--- src/rtl/morse_symbol_sequencer.sv ---
`default_nettype none
// ============================================================================
//  Module      : morse_symbol_sequencer
//  Description : Times debounced key presses and idle gaps, classifies each
//                press as a dot or a dash, assembles up to five symbols into
//                a left-aligned character code and emits character-complete
//                and word-gap events for the downstream decoder.
//  Revision    : 1.0 - initial release
// ============================================================================
module morse_symbol_sequencer #(
   parameter int unsigned DASH_TICKS    = 30_000_000,
   parameter int unsigned ILLEGAL_TICKS = 100_000_000,
   parameter int unsigned CHAR_TICKS    = 175_000_000,
   parameter int unsigned WORD_TICKS    = 250_000_000,
   parameter int unsigned CNT_W         = 28
) (
   input  logic       clk,
   input  logic       rst,
   input  logic       btn_i,
   output logic       sym_valid_o,
   output logic       sym_o,
   output logic       char_valid_o,
   output logic [4:0] char_code_o,
   output logic [2:0] char_len_o,
   output logic       char_err_o,
   output logic       word_o,
   output logic       busy_o
);

   // Thresholds expressed at counter width so every compare is width-matched.
   localparam logic [CNT_W-1:0] CNT_ONE      = CNT_W'(1);
   localparam logic [CNT_W-1:0] DASH_CNT     = CNT_W'(DASH_TICKS);
   localparam logic [CNT_W-1:0] ILLEGAL_LAST = CNT_W'(ILLEGAL_TICKS - 1);
   localparam logic [CNT_W-1:0] CHAR_CNT     = CNT_W'(CHAR_TICKS);
   localparam logic [CNT_W-1:0] CHAR_LAST    = CNT_W'(CHAR_TICKS - 1);
   localparam logic [CNT_W-1:0] WORD_LAST    = CNT_W'(WORD_TICKS - 1);
   localparam logic [2:0]       MAX_LEN      = 3'd5;

   typedef enum logic [2:0] {
      ST_IDLE  = 3'd0,
      ST_PRESS = 3'd1,
      ST_LONG  = 3'd2,
      ST_GAP   = 3'd3,
      ST_CGAP  = 3'd4
   } state_t;

   state_t           state;
   logic [CNT_W-1:0] cnt;
   logic [4:0]       sym_buf;
   logic [2:0]       sym_len;
   logic             sym_err;
   logic             is_dash;

   // Press length at the release sample decides dot versus dash.
   assign is_dash = (cnt >= DASH_CNT);

   // Main sequencer: duration counting, symbol assembly and event pulses.
   always_ff @(posedge clk or posedge rst) begin
      if (rst) begin
         state        <= ST_IDLE;
         cnt          <= '0;
         sym_buf      <= '0;
         sym_len      <= '0;
         sym_err      <= 1'b0;
         sym_valid_o  <= 1'b0;
         sym_o        <= 1'b0;
         char_valid_o <= 1'b0;
         char_code_o  <= '0;
         char_len_o   <= '0;
         char_err_o   <= 1'b0;
         word_o       <= 1'b0;
         busy_o       <= 1'b0;
      end else begin
         sym_valid_o  <= 1'b0;
         char_valid_o <= 1'b0;
         word_o       <= 1'b0;
         case (state)
            ST_IDLE: begin
               cnt <= '0;
               if (btn_i) begin
                  state  <= ST_PRESS;
                  cnt    <= CNT_ONE;
                  busy_o <= 1'b1;
               end
            end
            ST_PRESS: begin
               if (btn_i) begin
                  if (cnt == ILLEGAL_LAST) begin
                     // Press is too long to be a symbol; poison the character.
                     sym_err <= 1'b1;
                     state   <= ST_LONG;
                     cnt     <= '0;
                  end else begin
                     cnt <= cnt + CNT_ONE;
                  end
               end else begin
                  if (sym_len < MAX_LEN) begin
                     sym_buf[3'd4 - sym_len] <= is_dash;
                     sym_len                 <= sym_len + 3'd1;
                     sym_valid_o             <= 1'b1;
                     sym_o                   <= is_dash;
                  end else begin
                     // Sixth symbol: buffer is full, flag overflow only.
                     sym_err <= 1'b1;
                  end
                  state <= ST_GAP;
                  cnt   <= CNT_ONE;
               end
            end
            ST_LONG: begin
               if (!btn_i) begin
                  state <= ST_GAP;
                  cnt   <= CNT_ONE;
               end
            end
            ST_GAP: begin
               if (btn_i) begin
                  state <= ST_PRESS;
                  cnt   <= CNT_ONE;
               end else if (cnt == CHAR_LAST) begin
                  char_valid_o <= 1'b1;
                  char_code_o  <= sym_buf;
                  char_len_o   <= sym_len;
                  char_err_o   <= sym_err;
                  sym_buf      <= '0;
                  sym_len      <= '0;
                  sym_err      <= 1'b0;
                  state        <= ST_CGAP;
                  cnt          <= CHAR_CNT;
               end else begin
                  cnt <= cnt + CNT_ONE;
               end
            end
            ST_CGAP: begin
               if (btn_i) begin
                  state <= ST_PRESS;
                  cnt   <= CNT_ONE;
               end else if (cnt == WORD_LAST) begin
                  word_o <= 1'b1;
                  state  <= ST_IDLE;
                  cnt    <= '0;
                  busy_o <= 1'b0;
               end else begin
                  cnt <= cnt + CNT_ONE;
               end
            end
            default: begin
               state  <= ST_IDLE;
               cnt    <= '0;
               busy_o <= 1'b0;
            end
         endcase
      end
   end

endmodule
`default_nettype wire

--- config.mk ---
export PLATFORM = asap7
export DESIGN_NAME = morse_symbol_sequencer
export DESIGN_NICKNAME = d
export VERILOG_FILES = /design/src/rtl/morse_symbol_sequencer.sv
export SDC_FILE = /design/constraint.sdc
export NUM_CORES = 1
export LEC_CHECK = 0
export ABC_AREA = 1
export BUFFER_PORTS_ARGS = -buffer_cell BUFx4_ASAP7_75t_R
export CAP_MARGIN = 20
export CORE_MARGIN = 1
export CORE_UTILIZATION = 40
export CORNER = BC
export CTS_BUF_LIST = BUFx8_ASAP7_75t_R
export DETAILED_ROUTE_END_ITERATION = 10
export PLACE_DENSITY_LB_ADDON = 0.3
export SLEW_MARGIN = 20
export SYNTH_ARGS = -nofsm -noshare
export SYNTH_HDL_FRONTEND = slang
export SYNTH_SLANG_ARGS = --single-unit
--- constraint.sdc ---
# times in ps, capacitances in fF
create_clock -name clk -period 605 [get_ports clk]
set_input_delay 181.5 -clock clk [delete_from_list [all_inputs] [get_ports clk]]
set_output_delay 181.5 -clock clk [all_outputs]
set_load 0.5 [all_outputs]
==> results.md <==
* Final setup viols at 0
* Crit path kind: input pin to register
* Register-to-Register Path Depth at 7
* Synth cell count leaders: 63 x INVx1, 61 x NOR2x1, 54 x DFFASRHQNx1
* Leak at 0.0308 uW
* Internal at 198 uW
* First drt pass iteration count at 4
* Total global routing track utilization at 6.40%
* Sequential share of power at 32.5%
* Ranking of synthesized cells by area: DFFASRHQNx1 36%, NOR2x1 9.4%, NAND2x1 7.1%
* Worst-margin pin slew at 133 ps
* Postcts setup bufs at 0
* Vias in the first global route at 3347
* Top delay family on crit path: simple AND/OR/NAND/NOR gates
* Max VDD drop at 1.75 mV
* Worst-path cell chain: BUFx4 -> INVx1 -> AND3x1 -> OAI21x1 -> NAND2x1 -> OAI21x1 -> NAND2x1
* Synth cell types at 33
* FF-to-FF setup slack at 338 ps
* Worst stage delay on the critical path at 58 ps
* Total power at 376 uW
* GR peak layer: M2
* Fin. Hold Viols at 0
* Psw at 179 uW
* Fmax at 2770 MHz
* Fin nets at 498
* Slowest stage cell, crit path: OAI21x1
* Skew-Pair Late Insertion Delay at 39 ps
* Die X at 13.9 um
* Area growth syn-to-layout at 10.3%
* WL per Instance at 1.67 um
* Clock skew at 2.29 ps
* PwrDens at 6030 nW/um^2
* Count leader, synth: INVx1
* Count of pins over their slew limit at 0
* Root buf cell: BUFx8
* Proportion of layout cells with a drive suffix above 1 at 17.9%
* Status: finished, final reports clean
* Gpl congestion at 0.544
* CTS Sinks at 54
* R2R Path Start: state[2]
* H-tree Lvls at 2
* CP Launch Type: input pin
* M4 Use GR at 1.70%
* Worst-path fanout max at 13
* First-pass GRT wire length at 1590 um
* Post-synth top area share at 36.2%
* Yosys Warn Count at 1
* TNS Setup at 0 ps
* FF/Latch Area at 20.5 sq um
* DIE HEIGHT at 13.9 um
* Clock Path Buffers at 2
* Post-route antenna net violation count at 0
* Hold/Removal Path Class: register to register
* DPL Wire Length at 746 um
* Max Cap Viol at 0
* Vias per cell at 6.18
* CTS tree: done
* Post-CTS sizing at 0
* DRC at 0
* Endpoint of the worst hold path: char_len_o[1]
* Most used DFF post-synth: DFFASRHQNx1
* Full die area at 193 sq um
* Setup repair after global routing missed its margin: false
* Sequential fraction of the synthesis area at 36.2%
* Sw Ratio at 47.5%
* Cells after synthesis at 436
* Multi-input logic area at 31.1 sq um
* CP arrival at 386 ps
* Worst Path Required at 629 ps
* Hold Crit Start: char_len_o[1]
* Asr flop ratio synth at 100%
* IO buf count at 16
* Gate power share at 44.6%
* Hold Path Cell Cnt at 2
* Final WL at 972 um
* Clock slew seen by the registers of the worst setup and hold paths at 15 ps
* Area leader, netlist: DFFASRHQNx1
* # IOs at 17
* Core Region at 137 sq um
* Relative slew slack at 58.4%
* Synthesized flop and latch total at 54
* Crit. End Element: register
* Initial DRC Count at 37
* R2r endpoint: state[1]
* Synthesized cell area at 56.6 sq um
* Final worst-path cycle share at 59.7%
* Largest net degree at the start of global routing at 55
* GRT M3 Usage at 13.2%
* Antenna diode count at 0
* Cell Rows at 43
* M2 Track Usage GR at 14.8%
* Worst path bufs/invs at 2
* DR vias at 3598
* Tmin final at 361 ps
* Hold_buf cts at 0
* Per-instance average area after synthesis at 0.130 sq um
* Filler cells at 741
* Initial Util at 41.2%
* Total grt overflow at 0
* Num CTS Buffers at 5
* Clock Power Share at 22.9%
final cells by class:
type / count / share of cell area, %
Sequential cell: 54 / 32.8
Clock inverter: 3 / 0.327
Clock buffer: 5 / 1.40
Tap cell: 86 / 4.02
Multi-Input combinational cell: 293 / 49.8
Tie cell: 54 / 3.79
Timing Repair Buffer: 17 / 2.76
Inverter: 70 / 5.14
power by group through the flow:
stage                     sequential, uW  combinational, uW  clock [uW]
final                                122                168        86.2
after global placement               124                167           0
after detailed placement             124                169           0
after global routing                 123                177        92.3
after floorplan                      112                176           0
after CTS                            122                169        88.3
flip-flops by register name, summed over array words and instances (netlist names), 3 cells and up:
signal and cells:
sym_buf 5, cnt 28, state 3, char_len_o 3, char_code_o 5, sym_len 3
worst max path at each step:
stage               start        to  slack, ps  cells after the start
detailed placement  btn_i  state[1]        206                      7
CTS                 btn_i  state[1]        246                      7
global placement    btn_i  state[0]        211                      7
finish              btn_i  state[1]        244                      7
floorplan           btn_i   cnt[11]        281                      8
global route        btn_i  state[0]        238                      7
cells in the final DEF (no fill, tap or decap), types with 4 or more instances in the layout:
cell type and n:
NOR2x1 61, NOR2x2 6, NAND2x1 46, OAI21x1 25, NOR3x1 7, NAND3x1 11, INVx2 5, BUFx8 5
OAI22x1 4, BUFx4 16, TIEHIx1 54, AOI211x1 4, XOR2x2 16, AOI21x1 18, AND4x1 6, AND3x1 27
AO21x1 20, OA21x2 8, DFFASRHQNx1 54, INVx1 64, AND2x2 19
stage by stage:
step           instances  area [sq um]  setup slack (ps)  hold WS (ps)  util (%)
3_5_place_dp         574          61.3               206          47.7      44.7
2_1_floorplan        489          58.9               281          46.6         -
6_report             582          62.4               244          47.8      45.4
3_3_place_gp         574          61.3               211          47.7      44.7
4_1_cts              582          62.4               246          48.2      45.4
5_1_grt              582          62.4               238          49.3      45.4
worst reg2reg max path: cells and delay by family (launching register included):
kind                   cells  stage delay, ps
buffers and inverters      1              17
flip-flops                 1              61
AO/OA/AOI/OAI              2              70
AND/OR/NAND/NOR            4             105
cell families after synthesis:
family	after synthesis	synth area share (%)
xor gates and xnor gates	18	5.10
DFF	54	36.2
AOI/OAI and AO/OA	82	16.4
and+or+nand+nor	193	33.4
other	1	0.0773
buffers and inverters	88	8.86
metal layers:
layer / vias to the layer above / wire length, um
M7: - / 0
M6: 0 / 0
M5: 0 / 12
M4: 9 / 60
M3: 120 / 499
M2: 2028 / 399
M1: 1441 / -
Power figures use the tool's default switching activity.
